<file path="src/rtl/nbit_accumulator_pkg.sv">
// Shared definitions for the multi-operand accumulator stage:
// state encoding, default widths and the signed-overflow helper.
package nbit_accumulator_pkg;

  localparam int DEF_N     = 32;
  localparam int DEF_CNT_W = 8;

  typedef enum logic [1:0] {
    ST_IDLE  = 2'd0,
    ST_ACCUM = 2'd1,
    ST_DONE  = 2'd2
  } state_e;

  // Two's-complement overflow: both addends share a sign and the sum's sign differs.
  function automatic logic add_ovf(input logic a_msb, input logic b_msb, input logic s_msb);
    return (a_msb == b_msb) && (s_msb != a_msb);
  endfunction

endpackage

</file>
<file path="src/rtl/nbit_accumulator_if.sv">
// Job, operand and result handshake bundle of the accumulator stage.
// slave = the accumulator itself, master = the producer/consumer side.
interface nbit_accumulator_if #(
  parameter int N     = 32,
  parameter int CNT_W = 8
) ();

  logic             start;
  logic [CNT_W-1:0] len;
  logic             in_valid;
  logic             in_ready;
  logic [N-1:0]     in_data;
  logic             out_valid;
  logic             out_ready;
  logic [N-1:0]     out_sum;
  logic             out_cout;
  logic             out_ovf;
  logic [CNT_W-1:0] out_count;

  modport slave (
    input  start, len, in_valid, in_data, out_ready,
    output in_ready, out_valid, out_sum, out_cout, out_ovf, out_count
  );

  modport master (
    output start, len, in_valid, in_data, out_ready,
    input  in_ready, out_valid, out_sum, out_cout, out_ovf, out_count
  );

endinterface

</file>
<file path="src/rtl/nbit_accumulator_rca_core.sv">
// Parameterised combinational ripple-carry adder: one full adder per bit,
// carry rippling from bit 0 upward.
module rca_core #(
  parameter int N = 32
) (
  input  logic [N-1:0] A,
  input  logic [N-1:0] B,
  input  logic         Cin,
  output logic [N-1:0] S,
  output logic         Cout
);

  logic carry_s;

  // Full-adder chain; the carry is a blocking temporary so no feedback net forms.
  always_comb begin
    carry_s = Cin;
    S       = {N{1'b0}};
    for (int i = 0; i < N; i++) begin
      S[i]    = A[i] ^ B[i] ^ carry_s;
      carry_s = (A[i] & B[i]) | (carry_s & (A[i] ^ B[i]));
    end
    Cout = carry_s;
  end

endmodule

</file>
<file path="src/rtl/nbit_accumulator.sv">
// Multi-operand summing stage: the running sum is fed back into the ripple
// core's A input, one operand per accepted beat, and the final sum with
// sticky carry/overflow flags is presented on the result handshake.
module nbit_accumulator
  import nbit_accumulator_pkg::*;
#(
  parameter int N     = DEF_N,
  parameter int CNT_W = DEF_CNT_W
) (
  input logic               clk,
  input logic               rst_n,
  nbit_accumulator_if.slave bus
);

  state_e           state_r, state_s;
  logic [N-1:0]     acc_r;
  logic [N-1:0]     sum_s;
  logic [CNT_W-1:0] cnt_r, len_r, cnt_inc_s;
  logic             cout_r, ovf_r, core_cout_s;
  logic             beat_s, last_beat_s;
  logic             in_ready_r, out_valid_r;

  rca_core #(.N(N)) u_core (
    .A   (acc_r),
    .B   (bus.in_data),
    .Cin (1'b0),
    .S   (sum_s),
    .Cout(core_cout_s)
  );

  assign cnt_inc_s   = cnt_r + CNT_W'(1);
  assign beat_s      = (state_r == ST_ACCUM) && bus.in_valid;
  assign last_beat_s = beat_s && (cnt_inc_s == len_r);

  // Next-state decode; start and len only matter in IDLE.
  always_comb begin
    state_s = state_r;
    case (state_r)
      ST_IDLE: begin
        if (bus.start) begin
          if (bus.len == {CNT_W{1'b0}}) begin
            state_s = ST_DONE;
          end else begin
            state_s = ST_ACCUM;
          end
        end else begin
          state_s = ST_IDLE;
        end
      end
      ST_ACCUM: begin
        if (last_beat_s) begin
          state_s = ST_DONE;
        end else begin
          state_s = ST_ACCUM;
        end
      end
      ST_DONE: begin
        if (bus.out_ready) begin
          state_s = ST_IDLE;
        end else begin
          state_s = ST_DONE;
        end
      end
      default: state_s = ST_IDLE;
    endcase
  end

  // State register plus handshake flags registered from the next state,
  // so in_ready/out_valid depend on state only and are glitch-free.
  always_ff @(posedge clk or negedge rst_n) begin
    if (!rst_n) begin
      state_r     <= ST_IDLE;
      in_ready_r  <= 1'b0;
      out_valid_r <= 1'b0;
    end else begin
      state_r     <= state_s;
      in_ready_r  <= (state_s == ST_ACCUM);
      out_valid_r <= (state_s == ST_DONE);
    end
  end

  // Accumulator, operand counter, sticky flags and latched job length.
  always_ff @(posedge clk or negedge rst_n) begin
    if (!rst_n) begin
      acc_r  <= {N{1'b0}};
      cnt_r  <= {CNT_W{1'b0}};
      len_r  <= {CNT_W{1'b0}};
      cout_r <= 1'b0;
      ovf_r  <= 1'b0;
    end else if ((state_r == ST_IDLE) && bus.start) begin
      acc_r  <= {N{1'b0}};
      cnt_r  <= {CNT_W{1'b0}};
      len_r  <= bus.len;
      cout_r <= 1'b0;
      ovf_r  <= 1'b0;
    end else if (beat_s) begin
      acc_r  <= sum_s;
      cnt_r  <= cnt_inc_s;
      cout_r <= cout_r | core_cout_s;
      ovf_r  <= ovf_r | add_ovf(acc_r[N-1], bus.in_data[N-1], sum_s[N-1]);
    end else begin
      acc_r  <= acc_r;
      cnt_r  <= cnt_r;
      len_r  <= len_r;
      cout_r <= cout_r;
      ovf_r  <= ovf_r;
    end
  end

  assign bus.in_ready  = in_ready_r;
  assign bus.out_valid = out_valid_r;
  assign bus.out_sum   = acc_r;
  assign bus.out_cout  = cout_r;
  assign bus.out_ovf   = ovf_r;
  assign bus.out_count = cnt_r;

endmodule

</file>
<file path="src/flat_wrapper.sv">
// flat-port wrapper written by rule: the top's interface ports become plain ports
module nbit_accumulator_flat import nbit_accumulator_pkg::*;
#(
  parameter int N     = DEF_N,
  parameter int CNT_W = DEF_CNT_W
)
  (clk, rst_n, bus_start, bus_len, bus_in_valid, bus_in_data, bus_out_ready, bus_in_ready, bus_out_valid, bus_out_sum, bus_out_cout, bus_out_ovf, bus_out_count);
  nbit_accumulator_if #(.N(N), .CNT_W(CNT_W)) bus_i ();
  input logic clk;
  input logic rst_n;
  input wire logic [$bits(bus_i.start)-1:0] bus_start;
  input wire logic [$bits(bus_i.len)-1:0] bus_len;
  input wire logic [$bits(bus_i.in_valid)-1:0] bus_in_valid;
  input wire logic [$bits(bus_i.in_data)-1:0] bus_in_data;
  input wire logic [$bits(bus_i.out_ready)-1:0] bus_out_ready;
  output wire logic [$bits(bus_i.in_ready)-1:0] bus_in_ready;
  output wire logic [$bits(bus_i.out_valid)-1:0] bus_out_valid;
  output wire logic [$bits(bus_i.out_sum)-1:0] bus_out_sum;
  output wire logic [$bits(bus_i.out_cout)-1:0] bus_out_cout;
  output wire logic [$bits(bus_i.out_ovf)-1:0] bus_out_ovf;
  output wire logic [$bits(bus_i.out_count)-1:0] bus_out_count;
  assign bus_i.start = bus_start;
  assign bus_i.len = bus_len;
  assign bus_i.in_valid = bus_in_valid;
  assign bus_i.in_data = bus_in_data;
  assign bus_i.out_ready = bus_out_ready;
  assign bus_in_ready = bus_i.in_ready;
  assign bus_out_valid = bus_i.out_valid;
  assign bus_out_sum = bus_i.out_sum;
  assign bus_out_cout = bus_i.out_cout;
  assign bus_out_ovf = bus_i.out_ovf;
  assign bus_out_count = bus_i.out_count;
  nbit_accumulator #(.N(N), .CNT_W(CNT_W)) u_core (.clk(clk), .rst_n(rst_n), .bus(bus_i));
endmodule
</file>
<file path="config.mk">
export PLATFORM = ihp-sg13g2
export DESIGN_NAME = nbit_accumulator_flat
export DESIGN_NICKNAME = d
export VERILOG_FILES = /design/src/rtl/nbit_accumulator_pkg.sv /design/src/rtl/nbit_accumulator_if.sv /design/src/rtl/nbit_accumulator_rca_core.sv /design/src/rtl/nbit_accumulator.sv /design/src/flat_wrapper.sv
export SDC_FILE = /design/constraint.sdc
export NUM_CORES = 1
export LEC_CHECK = 0
export ABC_CLOCK_PERIOD_IN_PS = 3400
export BUFFER_PORTS_ARGS = -buffer_cell sg13g2_buf_2
export CORE_ASPECT_RATIO = 0.5
export CORE_MARGIN = 20
export CORE_UTILIZATION = 40
export DETAILED_ROUTE_END_ITERATION = 16
export PLACE_DENSITY = 0.66
export SLEW_MARGIN = 5
export SYNTH_ARGS = -nofsm -noshare
export SYNTH_HDL_FRONTEND = slang
export SYNTH_SLANG_ARGS = --single-unit
</file>
<file path="constraint.sdc">
create_clock -name clk -period 3.4 [get_ports clk]
set_input_delay 0.51 -clock clk [delete_from_list [all_inputs] [get_ports clk]]
set_output_delay 0.51 -clock clk [all_outputs]
set_load 0.02 [all_outputs]
</file>
# ---- Word level (Yosys, flattened, before mapping)
# Index checks and enable logic that the tools add are counted.
dict set report totals {
  elab_cells 195
  in_bits 45
  register_bits 54
}
dict set report op_classes {
  muxes 13
  n_reduce_logical 7
  n_eq_ne 7
  add_sub_neg 1
  n_bitwise 159
}
# cell n
set ops {}
lappend ops {{$mux W32} 2}
lappend ops {{$and A1 B1 Y1} 63}
lappend ops {{$xor A1 B1 Y1} 63}
lappend ops {{$or A1 B1 Y1} 33}
lappend ops {{$mux W8} 2}
lappend ops {{$add A8 B1 Y8 const B} 1}
lappend ops {{$eq A8 B8 Y1} 1}
lappend ops {{$logic_not A8 Y1} 1}
lappend ops {{$mux W2} 4}
lappend ops {{$pmux W2 S3} 1}
lappend ops {{$eq A2 B1 Y1 const B} 2}
lappend ops {{$eq A2 B2 Y1 const B} 2}
lappend ops {{$logic_and A1 B1 Y1} 4}
lappend ops {{$mux W1} 4}
lappend ops {{$logic_not A2 Y1} 1}
lappend ops {{$reduce_bool A2 Y1} 1}
lappend ops {{$eq A1 B1 Y1} 1}
lappend ops {{$ne A1 B1 Y1} 1}

# ---- Depth between registers and ports, before layout
# Gate-level depths: netlist of run 1.
dict set report depth {
  word_depth 67
  depth_mapped 20
  depth_no_buf 17
}

# ---- Modules after synthesis
# Synthesis of run 1 repeated with hierarchy kept, for this count alone.
dict set report hier_totals {
  hier_cells 538
  area_unflattened_um2 7427.3
}
# mod seq_area_each_um2 area_each_um2 cells_each instances
set modules_own_cells {}
lappend modules_own_cells {nbit_accumulator 2547.4 4444.5 251 1}
lappend modules_own_cells {rca_core 0.0 2982.8 287 1}

# ---- Least setup slack after synthesis of run 1
# OpenSTA, ideal clock, no wires.
dict set report synth_path {
  kind {input to register}
  startpoint {input bus_in_data[4]}
  endpoint {register u_core.ovf_r (netlist: u_core.bus.out_ovf)}
  setup_ns 0.132
  stages 19
  t_required_ns 3.268
  path_slack_ns 0.560
  arrival_ns 2.708
  cell_sequence {buf_8 > a21o_1 > nand3_1 > nand4_1 > a22oi_1 > a21oi_1 > nor4_2 > o21ai_1 > nand3_1 > nand3_1 > a221oi_1 > o21ai_1 > nand4_1 > a21o_1 > buf_4 > a22oi_1 > nor4_1 > mux2_1 > o21ai_1}
}
dict set report synth_via {
  elab_chain_len 61
  word_cells_on_any_way 62
}
# item line_no
set synth_rtl {}
lappend synth_rtl {{start: declaration} flat_wrapper.sv:14} ;# input wire logic [$bits(bus_i.in_data)-1:0] bus_in_data;
lappend synth_rtl {{$xor A1 B1 Y1} nbit_accumulator_rca_core.sv:21} ;# carry_s = (A[i] & B[i]) | (carry_s & (A[i] ^ B[i]));
lappend synth_rtl {{$and A1 B1 Y1} nbit_accumulator_rca_core.sv:21}
lappend synth_rtl {{$or A1 B1 Y1 (*)} nbit_accumulator_rca_core.sv:21}
lappend synth_rtl {{$and A1 B1 Y1 (*)} nbit_accumulator_rca_core.sv:21}
lappend synth_rtl {{$or A1 B1 Y1 (*)} nbit_accumulator_rca_core.sv:21}
lappend synth_rtl {{$and A1 B1 Y1 (*)} nbit_accumulator_rca_core.sv:21}
lappend synth_rtl {{$or A1 B1 Y1 (*)} nbit_accumulator_rca_core.sv:21}
lappend synth_rtl {{$and A1 B1 Y1 (*)} nbit_accumulator_rca_core.sv:21}
lappend synth_rtl {{[... 45 more ...]} --}
lappend synth_rtl {{$and A1 B1 Y1 (*)} nbit_accumulator_rca_core.sv:21}
lappend synth_rtl {{$or A1 B1 Y1 (*)} nbit_accumulator_rca_core.sv:21}
lappend synth_rtl {{$xor A1 B1 Y1 (*)} nbit_accumulator_rca_core.sv:20} ;# S[i] = A[i] ^ B[i] ^ carry_s;
lappend synth_rtl {{$ne A1 B1 Y1 (*)} nbit_accumulator_pkg.sv:16} ;# return (a_msb == b_msb) && (s_msb != a_msb);
lappend synth_rtl {{$logic_and A1 B1 Y1 (*)} nbit_accumulator_pkg.sv:16}
lappend synth_rtl {{$or A1 B1 Y1 (*)} nbit_accumulator.sv:100} ;# ovf_r <= ovf_r | add_ovf(acc_r[N-1], bus.in_data[N-1], sum_s[N-1]);
lappend synth_rtl {{$mux W1 (*)} nbit_accumulator.sv:96} ;# end else if (beat_s) begin
lappend synth_rtl {{$mux W1 (*)} nbit_accumulator.sv:90} ;# end else if ((state_r == ST_IDLE) && bus.start) begin
lappend synth_rtl {{end signal: assignment} nbit_accumulator.sv:100}
lappend synth_rtl {{end signal: assignment} nbit_accumulator.sv:106} ;# ovf_r <= ovf_r;
lappend synth_rtl {{end: declaration} nbit_accumulator.sv:19} ;# logic cout_r, ovf_r, core_cout_s;
# Mark *: on every way between the ends. The rest lies on a longest branch, timed or not. The select of a mux whose other input is x is not followed.
# A chain may end at the register's enable or synchronous reset.

# ---- Final worst setup path of run 1
dict set report layout_path {
  startpoint {input bus_in_data[6]}
  endpoint {register u_core.acc_r[31] (netlist: u_core.bus.out_sum[31])}
}
dict set report layout_via {
  elab_chain_len 54
  word_cells_on_any_way 55
}
# item line_no
set layout_rtl {}
lappend layout_rtl {{$xor A1 B1 Y1} nbit_accumulator_rca_core.sv:21}
lappend layout_rtl {{$and A1 B1 Y1} nbit_accumulator_rca_core.sv:21}
lappend layout_rtl {{$or A1 B1 Y1 (*)} nbit_accumulator_rca_core.sv:21}
lappend layout_rtl {{$and A1 B1 Y1 (*)} nbit_accumulator_rca_core.sv:21}
lappend layout_rtl {{$or A1 B1 Y1 (*)} nbit_accumulator_rca_core.sv:21}
lappend layout_rtl {{$and A1 B1 Y1 (*)} nbit_accumulator_rca_core.sv:21}
lappend layout_rtl {{$or A1 B1 Y1 (*)} nbit_accumulator_rca_core.sv:21}
lappend layout_rtl {{$and A1 B1 Y1 (*)} nbit_accumulator_rca_core.sv:21}
lappend layout_rtl {{[... 38 more ...]} --}
lappend layout_rtl {{$or A1 B1 Y1 (*)} nbit_accumulator_rca_core.sv:21}
lappend layout_rtl {{$and A1 B1 Y1 (*)} nbit_accumulator_rca_core.sv:21}
lappend layout_rtl {{$or A1 B1 Y1 (*)} nbit_accumulator_rca_core.sv:21}
lappend layout_rtl {{$and A1 B1 Y1 (*)} nbit_accumulator_rca_core.sv:21}
lappend layout_rtl {{$or A1 B1 Y1 (*)} nbit_accumulator_rca_core.sv:21}
lappend layout_rtl {{$xor A1 B1 Y1 (*)} nbit_accumulator_rca_core.sv:20}
lappend layout_rtl {{$mux W32 (*)} nbit_accumulator.sv:96}
lappend layout_rtl {{$mux W32 (*)} nbit_accumulator.sv:90}
lappend layout_rtl {{end signal: assignment} nbit_accumulator.sv:91} ;# acc_r <= {N{1'b0}};
lappend layout_rtl {{end signal: assignment} nbit_accumulator.sv:97} ;# acc_r <= sum_s;
lappend layout_rtl {{end signal: assignment} nbit_accumulator.sv:102} ;# acc_r <= acc_r;
lappend layout_rtl {{end: declaration} nbit_accumulator.sv:16} ;# logic [N-1:0] acc_r;
# Marks and branches as above.

==> impl_metrics.toml, run 1 <==
[die]
n_tap_cell = 0
rows = 24
die_area_um2 = 31900
initial_utilization = 0.427
core_um2 = 17500
die_w_um = 233
die_h_um = 137
ios = 89

[global_route]
grt_pass1_vias = 4005
grt_pass1_wl_um = 25100
grt_max_degree = 9
grt_use_total = 0.0675
antenna_found_initial = 0
grt_overflow = 0

[final_layout]
n_antenna_cell = 0
final-instance-count-excl-fill = 658
nNetsFinal = 701
n_fill_cell = 1093
synthToLayoutAreaGrowth_pct = 11.9
drive_gt1_frac = 0.158

[sta]
min_period_ns = 3.13
finClkSkew_ns = 0.00417
relSlewSlack = 0.876
setup_viol = 0
worst_pin_slew_ns = 0.310
setup_ws_ns = 0.271
drv_slew = 0
clock.fmax_mhz = 320
fanout_violations = 0
final-hold-violation-count = 0
post-route-period-util = 0.920
finalSetupTns_ns = 0
rsz0062_at_grt = "false"

[critical_path]
worstSetupStartpointType = "input port"
slowest_delay_ns = 0.25
regToRegStartpoint = "u_core.bus.out_sum[4]$_DFFE_PN0P_"
worstPathArrival_ns = 3.17
cp_num_buf_inv = 1
cp_cell_sequence = "buf_2, or2_2, nand4_1, nand4_1, nand4_1, a21oi_1, nor4_2, o21ai_1, a22oi_1, nor2_1, a221oi_1, o21ai_1, nand4_1, a21o_1, a221oi_1, a21o_2, nor3_1, nor4_2"
cp_slowest_cell = "nand4_1"
crit_family = "compound AO/OA/AOI/OAI gates"
crit_top_cell = "nand4_1"
crit_required_ns = 3.45
path_max_fanout = 7
cp-startpoint = "bus_in_data[6]"
reg2reg_slack_ns = 0.42
path_class = "input port to flop"
setup.worst_path.end_class = "flop"

[placed_design]
gp_congestion = 0.505
pre_cts_ws_ns = 0.135
dpl.hpwl_um = 12900
port_buffers = 88
dp_cells = 645

[drt]
vias_per_cell = 6.17
wl_per_cell_um = 24.4
drt_pre_antenna_iters = 4
wirelength_um = 16100
drt_iter0_drc = 214
vias = 4059
drc = 0
ant_nets = 0

[outcome]
outcome = "completed"

[synthesis]
synth-seq-area-share = 0.341
synthesis.instances = 569
syn_nets = 614
ys_warn_count = 1
yosysUniqueCellTypes = 32
postSynthAreaPerCell_um2 = 13.1
mappedNetlistArea_um2 = 7480
synth-seq-cells = 52

[power]
finalPower_mw = 2.98
power_leakage_nw = 605
p_per_area_nw_per_um2 = 356
peakVddDrop_mv = 6.26

[clock_tree]
cts_resized = 0
tritoncts = "built"
holdBufCountCts = 0
clkLatencyLatePin_ns = 0.18
post-cts-setup-buffers = 0
clk_path_buf_depth = 2
clock-sinks = 52
htreeDepth = 3
cts_inserted_buffers = 9
path_clk_slew_ns = 0.03
cts-root-buf = "buf_8"

[flow_run]
maxCapViolations = 0

[min_path]
min-delay-start = "u_core.bus.out_ovf$_DFFE_PN0P_"
hold_class = "flop to flop"
[cell type report]
cell class	count	area, µm²	area share
clock buffers	9	212	0.0254
inverters	26	142	0.0169
multi-input cells	453	4460	0.533
clock inverters	4	21.8	0.00260
flip-flops and latches	52	2550	0.304
repair buffers	114	987	0.118
[synthesized netlist by cell type, drive strengths merged]
| master | n | share of area |
|---|---|---|
| nand3 | 14 | 0.017 |
| mux2 | 12 | 0.029 |
| nand2 | 70 | 0.068 |
| nor2b | 11 | 0.013 |
| dfrbpq | 52 | 0.34 |
| nor3 | 20 | 0.025 |
| inv | 26 | 0.019 |
| a21oi | 37 | 0.046 |
| and2 | 16 | 0.019 |
| a221oi | 8 | 0.016 |
| buf | 38 | 0.044 |
| nand3b | 3 | 0.0051 |
| a22oi | 19 | 0.028 |
| or2 | 13 | 0.016 |
| xnor2 | 24 | 0.047 |
| o21ai | 71 | 0.086 |
| xor2 | 14 | 0.027 |
| or3 | 7 | 0.012 |
| nand4 | 12 | 0.017 |
| a21o | 19 | 0.033 |
| nor4 | 9 | 0.016 |
| nand2b | 7 | 0.0085 |
| nor2 | 64 | 0.062 |
| and3 | 3 | 0.0051 |
[sequential cells by signal, indices dropped and copies added (netlist names)]
| signal | count |
|---|---|
| u_core.bus.out_ovf | 1 |
| u_core.bus.out_count | 8 |
| u_core.bus.out_cout | 1 |
| u_core.bus.out_sum | 32 |
| u_core.state_r | 1 |
| u_core.bus.out_valid | 1 |
| u_core.len_r | 8 |
[stage by stage]
stage	hold WS, ns	area, µm²	utilization
6_report	0.307	8370	0.478
5_1_grt	0.336	8370	0.478
4_1_cts	0.312	8370	0.478
3_5_place_dp	0.307	8130	0.465
3_3_place_gp	0.300	8130	0.465
2_1_floorplan	0.307	7480	-
[worst register-to-register path: stages, from the launching register on]
cell and delay (ns):
dfrbpq_1 0.26, a21o_1 0.15, nand3_1 0.15, nand4_1 0.09
nand4_1 0.25, a21oi_1 0.18, nor4_2 0.09, o21ai_1 0.18
a22oi_1 0.16, nor2_1 0.12, a221oi_1 0.13, o21ai_1 0.13
nand4_1 0.24, a21o_1 0.24, a221oi_1 0.15, a21o_2 0.15
nor3_1 0.05, nor4_2 0.13
[where the power goes]
| part | switching (mW) | internal (mW) |
|---|---|---|
| combinational | 0.708 | 0.540 |
| sequential | 0.195 | 1.18 |
| clock | 0.163 | 0.199 |
[cells in the final DEF (no fill, tap or decap), drive strengths merged, types with 20 or more instances in the layout]
cell type / count
xnor2: 24
buf: 123
inv: 30
o21ai: 71
nand2: 70
nor3: 20
dfrbpq: 52
a21oi: 37
nor2: 64
[routing by layer]
metal,global-route usage,routed length [µm]
Metal5,0,0
Metal3,0.106,6920
Metal2,0.173,8790
Metal4,0,353
[kinds of logic after synthesis]
| kind of cell | Yosys count | share of synthesized area |
|---|---|---|
| and+or+nand+nor | 249 | 0.285 |
| AOI/OAI and AO/OA | 154 | 0.208 |
| buffers and inverters | 64 | 0.0631 |
| DFF | 52 | 0.341 |
| xor gates and xnor gates | 38 | 0.0738 |
| muxes | 12 | 0.0291 |
[final timing paths]
kind,depth (start not counted),end
max,18,u_core.bus.out_sum[31]$_DFFE_PN0P_
min,2,u_core.bus.out_ovf$_DFFE_PN0P_
max reg2reg,17,u_core.bus.out_sum[31]$_DFFE_PN0P_
min reg2reg,2,u_core.bus.out_ovf$_DFFE_PN0P_
max in group asynchronous,4,u_core.bus.out_sum[7]$_DFFE_PN0P_
min in group asynchronous,1,u_core.bus.out_sum[30]$_DFFE_PN0P_
No activity file was read; power rests on OpenSTA's default activity.
==> inputs of run 2 (changes only) <==
Settings changed: CAP_MARGIN set to 25, RECOVER_POWER set to 50.
==> impl_metrics.toml, run 2 (synthesis gave the netlist of run 1 again) <==
[placed_design]
dpl.hpwl_um = 12900
dp_cells = 645
port_buffers = 88
gp_congestion = 0.505

[final_layout]
final-instance-count-excl-fill = 658
drive_gt1_frac = 0.0897
final_cell_mix = "o21ai_1, buf_1, nand2_1"
nNetsFinal = 701
largest_register_ffs = 32
n_antenna_cell = 0
synthToLayoutAreaGrowth_pct = 10.8
final_util = 0.473

[power]
finalPower_mw = 2.94
p_per_area_nw_per_um2 = 355
peakVddDrop_mv = 6.28
power_leakage_nw = 605

[critical_path]
regToRegStartpoint = "u_core.bus.out_sum[6]$_DFFE_PN0P_"
setup.worst_path.end_class = "flop"
cp_cell_sequence = "buf_2, or2_2, nand4_1, nand4_1, nand4_1, a21oi_1, nor4_2, o21ai_1, a22oi_1, nor2_1, a221oi_1, o21ai_1, nand4_1, a21o_1, a221oi_1, a21o_2, nor3_1, nor4_2"
reg2reg_depth = 17
reg2reg_slack_ns = 0.42
crit_required_ns = 3.45
cp_slowest_cell = "nand4_1"
crit_top_cell = "nand4_1"
crit_family = "compound AO/OA/AOI/OAI gates"
path_max_fanout = 7
worstPathArrival_ns = 3.18
worstSetupStartpointType = "input port"
rr_endpoint = "u_core.bus.out_sum[31]$_DFFE_PN0P_"
cp_num_buf_inv = 1
path_class = "input port to flop"
slowest_delay_ns = 0.25

[min_path]
hold_depth = 2
min-delay-start = "u_core.bus.out_ovf$_DFFE_PN0P_"
hold_class = "flop to flop"
min_to = "u_core.bus.out_ovf$_DFFE_PN0P_"

[sta]
rsz0062_at_grt = "false"
min_period_ns = 3.13
fanout_violations = 0
worst_pin_slew_ns = 0.311
finalSetupTns_ns = 0
clock.fmax_mhz = 319
final-hold-violation-count = 0
post-route-period-util = 0.922
finClkSkew_ns = 0.00321
drv_slew = 0
setup_viol = 0
relSlewSlack = 0.876

[die]
core_um2 = 17500
die_h_um = 137
initial_utilization = 0.427
n_tap_cell = 0
ios = 89
die_w_um = 233
rows = 24
die_area_um2 = 31900

[clock_tree]
clkLatencyLatePin_ns = 0.18
htreeDepth = 3
clock-sinks = 52
holdBufCountCts = 0
cts_inserted_buffers = 9
clk_path_buf_depth = 2
tritoncts = "built"
path_clk_slew_ns = 0.03
cts_resized = 0
post-cts-setup-buffers = 0
cts-root-buf = "buf_8"

[drt]
drc = 0
wl_per_cell_um = 24.4
wirelength_um = 16000
ant_nets = 0
vias = 4059
drt_iter0_drc = 176
vias_per_cell = 6.17
drt_pre_antenna_iters = 4

[outcome]
outcome = "completed"

[global_route]
antenna_found_initial = 0
grt_pass1_wl_um = 25100
grt_pass1_vias = 4005
grt_max_degree = 9
grt_use_total = 0.0675
grt_overflow = 0

[flow_run]
maxCapViolations = 0
## run 2: cell types whose count changed in the layout (fill, tap and decap cells not counted)
cell / previous run / this run
buf_1: 26 / 71
buf_2: 88 / 43
## run 2: worst max path at each step
stage / slack [ns] / end / cells past startpoint / start
4_1_cts: 0.33 / u_core.bus.out_sum[31]$_DFFE_PN0P_ / 18 / bus_in_data[6]
3_3_place_gp: 0.23 / u_core.bus.out_sum[31]$_DFFE_PN0P_ / 18 / bus_in_data[6]
3_5_place_dp: 0.13 / u_core.bus.out_sum[31]$_DFFE_PN0P_ / 18 / bus_in_data[6]
6_report: 0.27 / u_core.bus.out_sum[31]$_DFFE_PN0P_ / 18 / bus_in_data[6]
5_1_grt: 0.03 / u_core.bus.out_sum[31]$_DFFE_PN0P_ / 18 / bus_in_data[6]
2_1_floorplan: 0.56 / u_core.bus.out_ovf$_DFFE_PN0P_ / 19 / bus_in_data[4]
## run 2: through the flow
stage               setup WS [ns]  hold slack [ns]  instance area, µm²
finish                      0.265            0.306                8290
floorplan                   0.560            0.307                7480
detailed placement          0.135            0.307                8130
CTS                         0.332            0.312                8370
global placement            0.230            0.300                8130
global route               0.0261            0.335                8290
## run 2: routing by layer
| metal | global-route usage | vias up | wire length [µm] |
|---|---|---|---|
| Metal5 | 0 | - | 0 |
| Metal3 | 0.106 | 76 | 6910 |
| Metal1 | - | 2172 | - |
| Metal2 | 0.173 | 1811 | 8830 |
| Metal4 | 0 | 0 | 296 |
## run 2: final cells by class
type                       count  area, µm²
fill                        1108       9220
multi-input combinational    453       4460
sequential                    52       2550
timing repair buffer         114        905
clock buffer                   9        212
inverter                      26        142
clock inverter                 4       21.8
## run 2: worst register-to-register path, delay by kind of cell, from the launching register on
kind	cells	stage delay, ns
AO/OA/AOI/OAI	8	1.32
flip-flops	1	0.21
AND/OR/NAND/NOR	9	1.31
## run 2: power breakdown
| group | internal, mW | switching, mW | total, mW |
|---|---|---|---|
| registers | 1.18 | 0.192 | 1.37 |
| logic | 0.503 | 0.709 | 1.21 |
| clock network | 0.199 | 0.161 | 0.360 |
| total | 1.88 | 1.06 | 2.94 |
==> inputs of run 3 (changes only) <==
Settings changed: ABC_CLOCK_PERIOD_IN_PS 3400 to 3600.
Clock period 3.4 ns to 3.6 ns, I/O delays scaled along.
==> impl_metrics.toml, run 3 (synthesis gave the netlist of run 1 again) <==
[global_route]
grt_pass1_wl_um = 25400
antenna_found_initial = 0
grt_max_degree = 9
grt_overflow = 0
grt_pass1_vias = 4090
grt_use_total = 0.0678

[sta]
finClkSkew_ns = 0.00246
clock.fmax_mhz = 319
drv_slew = 0
finalHoldWorstSlack_ns = 0.308
finalSetupTns_ns = 0
final-hold-violation-count = 0
relSlewSlack = 0.872
post-route-period-util = 0.871
fanout_violations = 0
worst_pin_slew_ns = 0.322
min_period_ns = 3.13
rsz0062_at_grt = "false"
setup_viol = 0

[critical_path]
reg2reg_depth = 17
path_class = "input port to flop"
worstPathArrival_ns = 3.19
regToRegStartpoint = "u_core.bus.out_sum[4]$_DFFE_PN0P_"
cp-startpoint = "bus_in_data[6]"
crit_required_ns = 3.66
worstSetupStartpointType = "input port"
path_max_fanout = 7
setup.worst_path.end_class = "flop"

[die]
die_area_um2 = 31900
die_w_um = 233
initial_utilization = 0.427
ios = 89
die_h_um = 137
n_tap_cell = 0
core_um2 = 17500
rows = 24

[outcome]
outcome = "completed"

[min_path]
hold_class = "flop to flop"
min-delay-start = "u_core.bus.out_ovf$_DFFE_PN0P_"
hold_depth = 2

[clock_tree]
clock-sinks = 52
cts-root-buf = "buf_8"
path_clk_slew_ns = 0.03
holdBufCountCts = 0
cts_inserted_buffers = 9
cts_resized = 0
post-cts-setup-buffers = 0
tritoncts = "built"
clk_path_buf_depth = 2
clkLatencyLatePin_ns = 0.18
htreeDepth = 3

[drt]
wl_per_cell_um = 24.5
drt_pre_antenna_iters = 4
vias_per_cell = 6.09
vias = 4005
ant_nets = 0
drt_iter0_drc = 154
drc = 0
wirelength_um = 16100

[final_layout]
final_util = 0.473
largest_register_ffs = 32
final_cell_mix = "o21ai_1, buf_1, nand2_1"
nNetsFinal = 701
drive_gt1_frac = 0.0897
n_antenna_cell = 0
synthToLayoutAreaGrowth_pct = 10.8

[flow_run]
maxCapViolations = 0

[power]
power_leakage_nw = 606
p_per_area_nw_per_um2 = 335
peakVddDrop_mv = 3.07

[placed_design]
dpl.hpwl_um = 12900
gp_congestion = 0.505
port_buffers = 88
[run 3: worst max-delay path, stage by stage]
cell and delay, ns:
buf_2 0.07, or2_2 0.09, nand4_1 0.22, nand4_1 0.09, nand4_1 0.26, a22oi_1 0.20
nor2_1 0.09, a21oi_1 0.15, nand4_1 0.16, nand3_1 0.10, a221oi_1 0.13, o21ai_1 0.12
nand4_1 0.23, a21o_1 0.24, nand3_1 0.10, a221oi_1 0.11, nor4_1 0.22, nor4_2 0.06
[run 3: metal layers]
| metal | GRT usage | wire length [µm] | vias to the layer above |
|---|---|---|---|
| Metal5 | 0 | 0 | - |
| Metal4 | 0.00173 | 370 | 0 |
| Metal3 | 0.108 | 7030 | 52 |
| Metal2 | 0.171 | 8710 | 1779 |
| Metal1 | - | - | 2174 |
[run 3: where the power goes]
group | switching [mW] | internal (mW) | total (mW)
clock | 0.153 | 0.188 | 0.341
sequential | 0.182 | 1.11 | 1.29
combinational | 0.665 | 0.475 | 1.14
[run 3: path summary, 6_finish.rpt]
| path | slack [ns] | end |
|---|---|---|
| max in group asynchronous | 2.07 | u_core.bus.out_sum[3]$_DFFE_PN0P_ |
| min | 0.31 | u_core.bus.out_ovf$_DFFE_PN0P_ |
| max reg2reg | 0.65 | u_core.bus.out_sum[31]$_DFFE_PN0P_ |
| min in group asynchronous | 0.69 | u_core.bus.out_sum[30]$_DFFE_PN0P_ |
| min reg2reg | 0.31 | u_core.bus.out_ovf$_DFFE_PN0P_ |
| max | 0.47 | u_core.bus.out_sum[31]$_DFFE_PN0P_ |
[run 3: cell type report]
| cell class | instances | area, µm² |
|---|---|---|
| fillers | 1103 | 9220 |
| multi-input cells | 453 | 4460 |
| clock inverters | 4 | 21.8 |
| clock buffers | 9 | 212 |
| inverters | 26 | 142 |
| repair buffers | 114 | 905 |
| flip-flops and latches | 52 | 2550 |
[run 3: per-stage QoR]
stage	total power [mW]	cell area (µm²)	cells	setup WS, ns
floorplan	2.14	7480	569	0.730
global placement	2.46	8130	645	0.407
detailed placement	2.48	8130	645	0.315
CTS	2.83	8370	658	0.506
global route	2.97	8290	658	0.173
finish	2.77	8290	658	0.466
